==> src/rtl/instr_fetch.sv <==
// Instruction fetch unit: streams words from a loadable program memory
// until a zero terminator word or the end of memory is reached.
module instr_fetch #(
   parameter int WIDTH = 32,
   parameter int DEPTH = 16,
   parameter int AW    = 4
) (
   input  logic             clk,
   input  logic             rst,
   input  logic             start,
   input  logic             stall,
   input  logic             load_en,
   input  logic [AW-1:0]    load_addr,
   input  logic [WIDTH-1:0] load_data,
   output logic [WIDTH-1:0] instr,
   output logic             instr_valid,
   output logic [AW-1:0]    pc,
   output logic             busy,
   output logic             done,
   output logic [AW:0]      fetch_count
);

   typedef enum logic [1:0] {IDLE, RUN, DONE} state_t;

   state_t           state, state_n;
   logic [WIDTH-1:0] mem [DEPTH];
   logic [WIDTH-1:0] word;
   logic [WIDTH-1:0] instr_n;
   logic             valid_n;
   logic [AW-1:0]    pc_n;
   logic [AW:0]      cnt_n;
   logic             wr_en;

   assign word  = mem[pc];
   // Loading is only allowed while parked; a simultaneous start wins.
   assign wr_en = load_en && !start && (state != RUN);

   always_comb begin
      state_n = state;
      instr_n = instr;
      valid_n = instr_valid;
      pc_n    = pc;
      cnt_n   = fetch_count;
      case (state)
         IDLE, DONE: begin
            instr_n = '0;
            valid_n = 1'b0;
            if (start) begin
               state_n = RUN;
               pc_n    = '0;
               cnt_n   = '0;
            end
         end
         RUN: begin
            if (!stall) begin
               if (word == '0) begin
                  instr_n = '0;
                  valid_n = 1'b0;
                  state_n = DONE;
               end else begin
                  instr_n = word;
                  valid_n = 1'b1;
                  pc_n    = pc + AW'(1);
                  cnt_n   = fetch_count + (AW+1)'(1);
                  // Last word of memory is issued and the run ends on the same edge.
                  if (pc == AW'(DEPTH-1)) state_n = DONE;
               end
            end
         end
         default: state_n = IDLE;
      endcase
   end

   always_ff @(posedge clk) begin
      if (rst) begin
         state       <= IDLE;
         instr       <= '0;
         instr_valid <= 1'b0;
         pc          <= '0;
         fetch_count <= '0;
         busy        <= 1'b0;
         done        <= 1'b0;
      end else begin
         state       <= state_n;
         instr       <= instr_n;
         instr_valid <= valid_n;
         pc          <= pc_n;
         fetch_count <= cnt_n;
         busy        <= (state_n == RUN);
         done        <= (state_n == DONE);
      end
   end

   // Program memory survives reset.
   always_ff @(posedge clk) begin
      if (!rst && wr_en) mem[load_addr] <= load_data;
   end

endmodule

==> config.mk <==
export PLATFORM = asap7
export DESIGN_NAME = instr_fetch
export DESIGN_NICKNAME = d
export VERILOG_FILES = /design/src/rtl/instr_fetch.sv
export SDC_FILE = /design/constraint.sdc
export NUM_CORES = 1
export LEC_CHECK = 0
export BUFFER_PORTS_ARGS = -buffer_cell BUFx2_ASAP7_75t_R
export CAP_MARGIN = 20
export CORE_ASPECT_RATIO = 0.7
export CORE_UTILIZATION = 40
export CORNER = WC
export DETAILED_ROUTE_END_ITERATION = 8
export GPL_TIMING_DRIVEN = 0
export HOLD_SLACK_MARGIN = 8.0
export SYNTH_ARGS = -nofsm -noshare
export SYNTH_HDL_FRONTEND = slang
export SYNTH_SLANG_ARGS = --single-unit
export TNS_END_PERCENT = 20
==> constraint.sdc <==
# times in ps, capacitances in fF
create_clock -name clk -period 1370 [get_ports clk]
set_clock_uncertainty 15 [all_clocks]
set_input_delay 68.5 -clock clk [delete_from_list [all_inputs] [get_ports clk]]
set_output_delay 68.5 -clock clk [all_outputs]
set_load 0.5 [all_outputs]
# After elaboration in Yosys (flattened, before gate mapping)
# Memories as Yosys holds them, arrays and structs flattened. A register that Yosys moved wholly into a read port is not among the register bits.
# Index checks and enable logic that the tools add are counted.
# word_totals
register_bits	46
mem_count	1
output_inout_bits	44
inputBits	41
ramBits	512
wordCells	53
# classes
n_reduce_logical	11
n_addsub	2
n_eq_ne	9
muxes	23
# memory_table
memory	words	word_bits	read_ports	rd_ports_with_merged_regs	wr	line_no	text
mem	16	32	1	1	1	26	logic [WIDTH-1:0] mem [DEPTH];
# ops
cell	count
$mux 32	2
$pmux 32 s2	1
$logic_not 32->1	1
$mux 4	5
$mux 5	3
$pmux 5 s2	1
$mux 2	4
$pmux 4 s2	1
$ne 2x2->1 const B	3
$add 5x1->5 const B	1
$add 4x1->4 const B	1
$eq 2x1->1 const B	2
$eq 2x2->1 const B	2
$eq 4x4->1 const B	1
$mux 1	4
$pmux 2 s2	1
$reduce_and 4->1	1
$logic_and 1x1->1	3
$logic_not 1->1	2
$logic_not 2->1	1
$ne 2x1->1 const B	1
$pmux 1 s2	1
$reduce_and 2->1	1
$reduce_bool 2->1	1
$reduce_or 2->1	1

# Longest topological paths before layout
# Gate-level depths: netlist of run 1.
# logic_depth
ltp_word	6
ltp_mapped	13
ltp_nobuf	9

# Least setup slack after synthesis of run 1
# OpenSTA, ideal clock, no wires.
# synth_path
path_type	reg-to-reg
startpoint	reg (tool-made name)
endpoint	reg (tool-made name)
required_time_ps	1325.1
n_path_buf	3
setup_ps	29.9
t_arrival_ps	618.7
setup_slack_ps	706.4
synth_period_minus_slack_ps	663.6
path_stages_with_launch	12
path_cell_list	DFFHQNx1 > BUFx2 > BUFx2 > OA211x2 > OA33x2 > NAND2x1 > AND4x1 > NAND3x1 > OR4x2 > BUFx6f > OA211x2 > AOI21x1

==> flow_summary_export.csv, run 1 <==
group,metric,value,unit
sta,rsz0062_at_grt,"false",
floorplan,die-area,0.001054,mm²
sta,max_slew_margin,52.82,%
worst_setup_path,startpoint_type,"register",
layout,drive_gt1_share,27.94,%
cts,cts_made_buffers,30,
sta,fin_crit,847.6,ps
global_route,grt_max_degree,25,
route,drt-m2-wl,4899,µm
sta,slew_violations,0,
synthesis,yosys_warnings,1,
sta,finalHoldViolCount,0,
power_and_ir_drop,powerDensity,3180,mW/mm²
route,wl_m3,5131,µm
sta,fin_setup_tns,0,ps
floorplan,ioPinCount,85,
synthesis,syn_area_per_cell,0.1288,µm²
layout,n_antenna_cell,0,
route,firstDrtPassIters,6,
synthesis,ys_ff_latch,560,
route,totalWireLength,12730,µm
synthesis,synthCells,2877,
worst_setup_path,r2r_cells,12,
route,antenna_left,0,
cts,clk_pin_slew_worst_paths,31,ps
worst_setup_path,rrSetupSlack,522,ps
global_route,grt_pass1_wl,17220,µm
route,wl_per_cell,3.763,µm
power_and_ir_drop,power.share.clock,21.5,%
synthesis,post_synth_instance_area,370.4,µm²
hold_path,hp-class,"primary input to register",
sta,tightest_slew,151.0,ps
synthesis,syn_nets,2918,
cts,clkSinkCount,560,
floorplan,fp-row-count,94,
cts,cts_tree,"built",
cts,h-tree-depth,1,
power_and_ir_drop,swShare,31.95,%
power_and_ir_drop,ir_drop,1.225,mV
cts,clockBufferDepth,3,
route,drcViolationCount,0,
global_route,grt_pass1_vias,25120,
cts,cts_setup_buffers,0,
cts,clk_latency,157,ps
run,drv_cap,0,
route,wl_m4,2293,µm
cts,root_buffer,"BUFx8",
layout,final_cell_mix,"AO21x1 (653), DFFHQNx1 (560), NOR2x1 (531), BUFx2 (439), INVx1 (180)",
placed_design,place_ws,548.8,ps
placed_design,hpwl,8665,µm
sta,setup_violations,0,
hold_path,hold-path-cell-count,6,
sta,setup_slack,522.4,ps
floorplan,die_x,38.37,µm
sta,fin_crit_sh,61.87,%
power_and_ir_drop,p_int,872.9,µW
worst_setup_path,cp_max_fo,10,
placed_design,placed_cell_area,383.2,µm²
floorplan,die_h,27.46,µm
power_and_ir_drop,pwr-share-comb,36.0,%
global_route,overflow,0,
route,routed_via_density,8.755,
floorplan,fp.coreArea,922.4,µm²
synthesis,synth_cell_types,34,
worst_setup_path,critPathRequiredTime,1483,ps
layout,final_area,405.7,µm²
power_and_ir_drop,seqPwrFrac,42.5,%
placed_design,finalWeightedCongestion,0.6402,
worst_setup_path,end_kind,"register",
layout,syn2layout_area_growth,9.514,%
worst_setup_path,critPathArrivalTime,961,ps
floorplan,start_util,40.16,%
synthesis,yosysSeqAreaShare,44.08,%
status,outcome,"finished, final reports clean",
sta,fmax,1180,MHz
route,via_count,29610,
power_and_ir_drop,power_leakage,4.814,µW
placed_design,port_buffers,81,
power_and_ir_drop,p_sw,412.1,µW
route,drtIter0Drc,833,
worst_setup_path,critPathKind,"register to register",
global_route,grt_use_total,13.93,%
layout,fin_nets,3166,
layout,final_common_cell,"AO21x1",
## power groups by stage
stage	logic (µW)	clock network [µW]	registers, µW
after detailed placement	443	0	560
after global routing	475	288	552
after CTS	453	277	548
after floorplan	353	0	554
after global placement	441	0	559
final	464	278	548
## synthesized netlist by cell type, drive strengths merged
cell	instances	area, µm²
AOI21	7	0.8165
DFFHQN	560	163.3
OR2	1	0.08748
OAI22	22	3.208
OR5	1	0.1166
OR3	38	3.324
OA31	6	1.312
BUF	254	21.33
AO31	5	1.166
AO21	653	57.12
OA211	130	15.16
NOR2	531	46.45
AND3	25	2.187
AND5	2	0.2333
AND4	9	0.9185
OR4	5	0.5249
AND2	167	14.61
INV	183	8.063
AO32	2	0.2333
OA33	32	4.666
NAND2	152	13.30
NAND3	3	0.4811
AOI221	1	0.2041
AO22	64	8.398
OA21	11	1.123
NOR3	13	2.085
## final cells by class
cell class | instances | area, µm²
well taps | 236 | 6.882
clock inverters | 8 | 0.8894
repair buffers | 216 | 15.75
multi-input cells | 1880 | 177.7
inverters | 183 | 8.063
clock buffers | 45 | 11.72
plain buffers | 254 | 21.33
fillers | 4581 | 516.7
flip-flops and latches | 560 | 163.3
## sequential cells by signal, summed over array words and instances (netlist names), named ones only
signal	cells
instr_valid	1
pc	4
fetch_count	5
state	1
mem	512
done	1
instr	32
## per-layer routing
layer / part of all wire (%) / vias up / GRT usage (%)
M7: 0.039 / - / 0.04728
M4: 18 / 352 / 7.383
M3: 40 / 2991 / 23.79
M2: 38 / 16150 / 35.32
M6: 0.26 / 2 / 0.2274
M5: 2.9 / 26 / 2.349
M1: - / 10090 / -
## timing repair
action / CTS / global route
resized for setup: 0 / 0
endpoints found under the setup margin: 0 / 0
endpoints found under the hold margin: 516 / 0
hold buffers: 135 / 0
## metrics by stage
step	instances	util, %	total power, µW	hold slack [ps]
floorplan	2877	-	906.6	66.23
global placement	3194	41.55	1000	76.20
detailed placement	3194	41.55	1003	78.68
CTS	3382	43.98	1278	11.21
global route	3382	43.98	1316	15.41
finish	3382	43.98	1290	14.94
## cell families (layout without fill, tap and decap cells)
group | after synthesis | in the layout | synth area share [%]
and+or+nand+nor | 947 | 947 | 22.76
AOI/OAI and AO/OA | 933 | 933 | 25.22
DFF | 560 | 560 | 44.08
buffers and inverters | 437 | 706 | 7.935
## final timing paths
path                               start  endpoint
worst max-delay path            register      done
worst min-delay path               stall  state[0]
worst max register to register  register      done
worst min register to register     pc[0]  register
## critical path, cell delays in order, from the launching register on
cell,delay [ps]
DFFHQNx1,74
BUFx2,61
INVx3,43
NAND2x1,55
BUFx2,89
OA33x2,80
NAND2x1,58
AND4x1,74
AND3x1,44
AND4x1,87
AO21x1,51
AO32x1,40
BUFx2,30
Note: power is estimated with default switching activity, not from simulation.
==> run 2: changes to the inputs <==
- ABC_AREA: default -> 1
- clock period: 1370 -> 742 ps (I/O delays scaled with it)
==> flow_summary_export.csv, run 2 <==
group,metric,value,unit
status,outcome,"finished, final reports clean",
layout,fin_nets,3394,
synthesis,synth_top_cell_area_share,41.26,%
route,antenna_left,0,
floorplan,fp.coreArea,982.9,µm²
power_and_ir_drop,power.share.clock,27.4,%
synthesis,yosysMostFrequentCell,"NOR2x1",
layout,reg_top3,"mem: 512 flops, instr: 32 flops, fetch_count: 5 flops",
worst_setup_path,cp_slowest_stage_delay,109,ps
layout,final_cells,3616,
placed_design,place_ws,-52.65,ps
run,drv_cap,0,
global_route,grt_pass1_wl,18750,µm
layout,final_cell_mix,"NOR2x1 (630), AO21x1 (613), DFFHQNx1 (560), AOI21x1 (369), BUFx2 (342)",
route,wl_m4,2061,µm
floorplan,die_h,28.32,µm
layout,drive_gt1_share,20.40,%
synthesis,synthTopCellsByArea,"DFFHQNx1 (41%), NOR2x1 (14%), AO21x1 (14%)",
synthesis,synthFlopType,"DFFHQNx1",
synthesis,synthCells,3056,
worst_setup_path,end_kind,"register",
cts,cts_made_buffers,30,
synthesis,syn_nets,3097,
placed_design,port_buffers,81,
placed_design,hpwl,9697,µm
layout,largest_reg_flops,512,
floorplan,start_util,40.27,%
route,totalWireLength,13990,µm
cts,clkSinkCount,560,
placed_design,numPlacedInstances,3380,
global_route,grt_max_degree,25,
power_and_ir_drop,p_sw,543.8,µW
power_and_ir_drop,swShare,27.86,%
worst_setup_path,path_cells,"INVx3 -> BUFx6f -> BUFx3 -> AND2x2 -> OAI21x1 -> NAND2x1 -> NAND2x2 -> NOR2x1 -> NAND2x1 -> NOR2x1 -> NAND2x2 -> NOR2x2 -> AOI21x1 -> BUFx6f -> NAND2x1 -> AOI21x1",
sta,slew_violations,0,
power_and_ir_drop,powerDensity,4471,mW/mm²
layout,final_area,436.6,µm²
worst_setup_path,critPathArrivalTime,838,ps
power_and_ir_drop,p_int,1403,µW
placed_design,finalWeightedCongestion,0.6305,
sta,fmax,1360,MHz
global_route,overflow,0,
layout,max_flop_register,"mem",
floorplan,die-area,0.001121,mm²
synthesis,syn_area_per_cell,0.1295,µm²
floorplan,fp-row-count,97,
global_route,grt_use_total,14.49,%
layout,final_common_cell,"NOR2x1",
cts,clockBufferDepth,3,
sta,setup_slack,6.723,ps
sta,tightest_slew,167.4,ps
route,drt-m2-wl,5377,µm
route,drtIter0Drc,484,
global_route,grt_pass1_vias,26400,
route,wl_m3,6241,µm
route,firstDrtPassIters,4,
synthesis,yosysTopAreaCell,"DFFHQNx1",
power_and_ir_drop,ir_drop,2.463,mV
hold_path,hp-class,"primary input to register",
sta,fin_setup_tns,0,ps
cts,cts_tree,"built",
route,via_count,31510,
synthesis,synth_cell_types,24,
cts,root_buffer,"BUFx8",
cts,h-tree-depth,1,
route,drcViolationCount,0,
synthesis,post_synth_instance_area,395.8,µm²
layout,fillers,4696,
worst_setup_path,critPathRequiredTime,845,ps
cts,clk_pin_slew_worst_paths,27,ps
layout,n_antenna_cell,0,
worst_setup_path,cp_slowest_cell,"DFFHQNx1",
worst_setup_path,cp_max_fo,10,
sta,setup_violations,0,
synthesis,synth_commonest_cells,"NOR2x1 (630), AO21x1 (613), DFFHQNx1 (560)",
route,wl_per_cell,3.868,µm
synthesis,yosys_warnings,1,
layout,syn2layout_area_growth,10.32,%
sta,max_slew_margin,47.68,%
worst_setup_path,critPathKind,"register to register",
floorplan,die_x,39.60,µm
route,routed_via_density,8.713,
worst_setup_path,crit_top_cell,"NAND2x1",
synthesis,ys_ff_latch,560,
sta,rsz0062_at_grt,"true",
floorplan,ioPinCount,85,
power_and_ir_drop,seqPwrFrac,51.5,%
synthesis,yosysSeqAreaShare,41.26,%
sta,finalHoldViolCount,0,
power_and_ir_drop,power_leakage,5.587,µW
sta,fin_crit_sh,99.09,%
placed_design,placed_cell_area,408.8,µm²
worst_setup_path,startpoint_type,"register",
sta,fin_crit,735.3,ps
synthesis,async_flop_share,0,%
power_and_ir_drop,pwr-share-comb,21.1,%
cts,clk_latency,155,ps
[run 2: worst max-delay path: cells and delay by family (launching register included)]
family | cells | cell delay (ps)
buf+inv | 4 | 178
flops | 1 | 109
simple gates | 9 | 300
compound gates | 3 | 81
[run 2: logic make-up (layout without fill, tap and decap cells)]
family,after synthesis,in the layout,share of synthesized area (%)
AOI/OAI and AO/OA,1121,1121,28.52
DFF,560,560,41.26
and+or+nand+nor,1011,1011,22.41
buffers and inverters,364,681,7.810
[run 2: final cells by class]
class | count | area [µm²] | area share, %
plain buffers | 263 | 27.05 | 6.194
clock buffers | 45 | 12.41 | 2.842
clock inverters | 7 | 0.7873 | 0.1803
inverters | 101 | 4.534 | 1.039
multi-input cells | 2132 | 202.1 | 46.28
flip-flops and latches | 560 | 163.3 | 37.40
well taps | 243 | 7.086 | 1.623
repair buffers | 265 | 19.41 | 4.445
[run 2: power by group through the flow]
stage          clock network [µW]  logic (µW)  registers [µW]
2_1_floorplan                   0         329            1020
3_3_place_gp                    0         379            1030
3_5_place_dp                    0         383            1030
4_1_cts                       531         404            1010
5_1_grt                       551         427            1010
6_report                      535         411            1010
[run 2: path summary, 6_finish.rpt]
kind	startpoint	to	slack (ps)	cells past startpoint
hold / removal	stall	state[0]	13	7
setup reg to reg	register	fetch_count[3]	7	16
hold reg to reg	mem[13][12]	mem[13][12]	91	2
setup / recovery	register	fetch_count[3]	7	16
[run 2: repair_timing]
action | CTS | global route
resized for setup | 7 | 33
hold buffers | 180 | 0
setup endpoints to repair | 13 | 13
setup buffers | 2 | 1
endpoints found under the hold margin | 560 | 0
pin swaps | 0 | 3
gates cloned | 0 | 1
[run 2: through the flow]
stage	power [µW]	utilization, %	hold WS, ps
finish	1952	44.42	12.89
global route	1991	44.42	9.218
CTS	1940	44.30	8.508
detailed placement	1411	41.59	51.94
global placement	1404	41.59	51.09
floorplan	1346	-	33.31
[run 2: per-layer routing]
metal / vias to the layer above / part of all wire, % / GRT usage [%]
M7: - / 0 / 0
M6: 0 / 0.086 / 0.06563
M5: 9 / 2.1 / 1.891
M4: 286 / 15 / 5.663
M3: 2912 / 45 / 27.77
M2: 17730 / 38 / 35.45
M1: 10570 / - / -
==> run 3: changes to the inputs <==
- CORE_MARGIN: default -> 1.5
==> flow_summary_export.csv, run 3 (synthesized netlist as in run 2, its figures left out) <==
group,metric,value,unit
status,outcome,"finished, final reports clean",
global_route,overflow,0,
layout,final_cell_mix,"NOR2x1 (630), AO21x1 (613), DFFHQNx1 (560), AOI21x1 (369), BUFx2 (343)",
floorplan,start_util,40.21,%
floorplan,die_h,29.32,µm
layout,fin_nets,3398,
sta,slew_violations,0,
sta,fin_crit_sh,98.94,%
cts,root_buffer,"BUFx8",
floorplan,die-area,0.001190,mm²
route,routed_via_density,8.633,
sta,tightest_slew,170.7,ps
cts,clockBufferDepth,3,
global_route,grt_use_total,13.52,%
floorplan,fp.coreArea,984.3,µm²
run,drv_cap,0,
sta,max_slew_margin,46.64,%
worst_setup_path,critPathArrivalTime,847,ps
sta,finalHoldViolCount,0,
floorplan,ioPinCount,85,
global_route,grt_pass1_wl,18740,µm
placed_design,place_ws,-56.48,ps
layout,reg_top3,"mem: 512 flops, instr: 32 flops, fetch_count: 5 flops",
placed_design,port_buffers,81,
worst_setup_path,cp_max_fo,10,
power_and_ir_drop,power_leakage,5.643,µW
sta,fin_setup_tns,0,ps
cts,clkSinkCount,560,
layout,largest_reg_flops,512,
layout,final_cells,3624,
cts,cts_tree,"built",
route,drcViolationCount,0,
cts,h-tree-depth,1,
hold_path,min_to,"mem[12][19]",
worst_setup_path,r2r_cells,16,
layout,n_antenna_cell,0,
worst_setup_path,critPathRequiredTime,855,ps
sta,setup_violations,0,
layout,max_flop_register,"mem",
worst_setup_path,critPathKind,"register to register",
worst_setup_path,startpoint_type,"register",
worst_setup_path,end_kind,"register",
worst_setup_path,rrSetupSlack,8,ps
route,firstDrtPassIters,7,
sta,fin_crit,734.1,ps
route,antenna_left,0,
route,drtIter0Drc,516,
route,totalWireLength,13990,µm
placed_design,placed_cell_area,408.8,µm²
sta,fmax,1362,MHz
hold_path,hp-class,"primary input to register",
worst_setup_path,r2r-end,"state[0]",
hold_path,min_from,"load_data[19]",
floorplan,die_x,40.60,µm
placed_design,hpwl,9695,µm
cts,clk_pin_slew_worst_paths,29,ps
placed_design,numPlacedInstances,3380,
hold_path,hold-path-cell-count,6,
layout,syn2layout_area_growth,10.89,%
route,via_count,31290,
cts,cts_made_buffers,30,
cts,clk_latency,156,ps
floorplan,fp-row-count,97,
power_and_ir_drop,powerDensity,4544,mW/mm²
power_and_ir_drop,ir_drop,2.491,mV
route,wl_per_cell,3.860,µm
layout,final_common_cell,"NOR2x1",
global_route,grt_pass1_vias,26050,
layout,final_area,438.9,µm²
layout,drive_gt1_share,20.62,%
placed_design,finalWeightedCongestion,0.6297,
global_route,grt_max_degree,26,
sta,setup_slack,7.897,ps
run 3: layout make-up:
cell class              count  area (µm²)
repair buffers            269       19.70
well taps                 243       7.086
clock buffers              48       13.85
multi-input cells        2132       202.1
plain buffers             263       27.32
fillers                  4679       545.4
flip-flops and latches    560       163.3
inverters                 101       4.534
clock inverters             8      0.9769
run 3: critical path, cell delays in order (launching register included):
cell      delay [ps]
DFFHQNx1          93
INVx2             69
BUFx4             94
AOI21x1           29
AOI21x1           25
NAND2x1           19
NAND2x1           46
NOR2x1            36
NAND2x1           38
NOR2x1            39
NAND2x2           28
BUFx3             36
INVx1             16
AOI21x1           24
OAI21x1           19
BUFx2             38
AOI21x1           17
run 3: worst max-delay path by stage:
stage	from	to	slack (ps)	cells after the start
finish	register	state[0]	8	16
detailed placement	register	register	-56	14
global placement	register	register	-59	14
CTS	register	register	2	16
global route	register	fetch_count[3]	-0.7	17
floorplan	register	register	149	16
run 3: repair_timing:
action,CTS,global route
endpoints found under the hold margin,560,0
resized for setup,7,44
pin swaps,0,6
hold buffers,182,0
setup buffers,2,3
cloned,0,1
endpoints found under the setup margin,13,14
run 3: power breakdown:
| group | total [µW] | switching [µW] | leakage (µW) | internal (µW) |
|---|---|---|---|---|
| Clock | 578 | 260 | 0.312 | 317 |
| Sequential | 1000 | 98.1 | 1.82 | 905 |
| Combinational | 411 | 190 | 3.51 | 218 |
| Total | 1990 | 549 | 5.64 | 1440 |
run 3: through the flow:
stage	util [%]	hold slack, ps	power [µW]
detailed placement	41.53	49.93	1409
floorplan	-	33.31	1346
CTS	44.42	16.44	1983
finish	44.59	21.56	1994
global route	44.59	14.06	2036
global placement	41.53	48.91	1403
run 3: routing by layer:
| metal | wire length (µm) | GRT usage [%] | vias up |
|---|---|---|---|
| M3 | 6069 | 25.22 | 2788 |
| M5 | 389 | 2.222 | 27 |
| M4 | 2116 | 6.124 | 312 |
| M7 | 24 | 0.06089 | - |
| M6 | 33 | 0.1420 | 13 |
| M1 | - | - | 10580 |
| M2 | 5354 | 32.63 | 17560 |
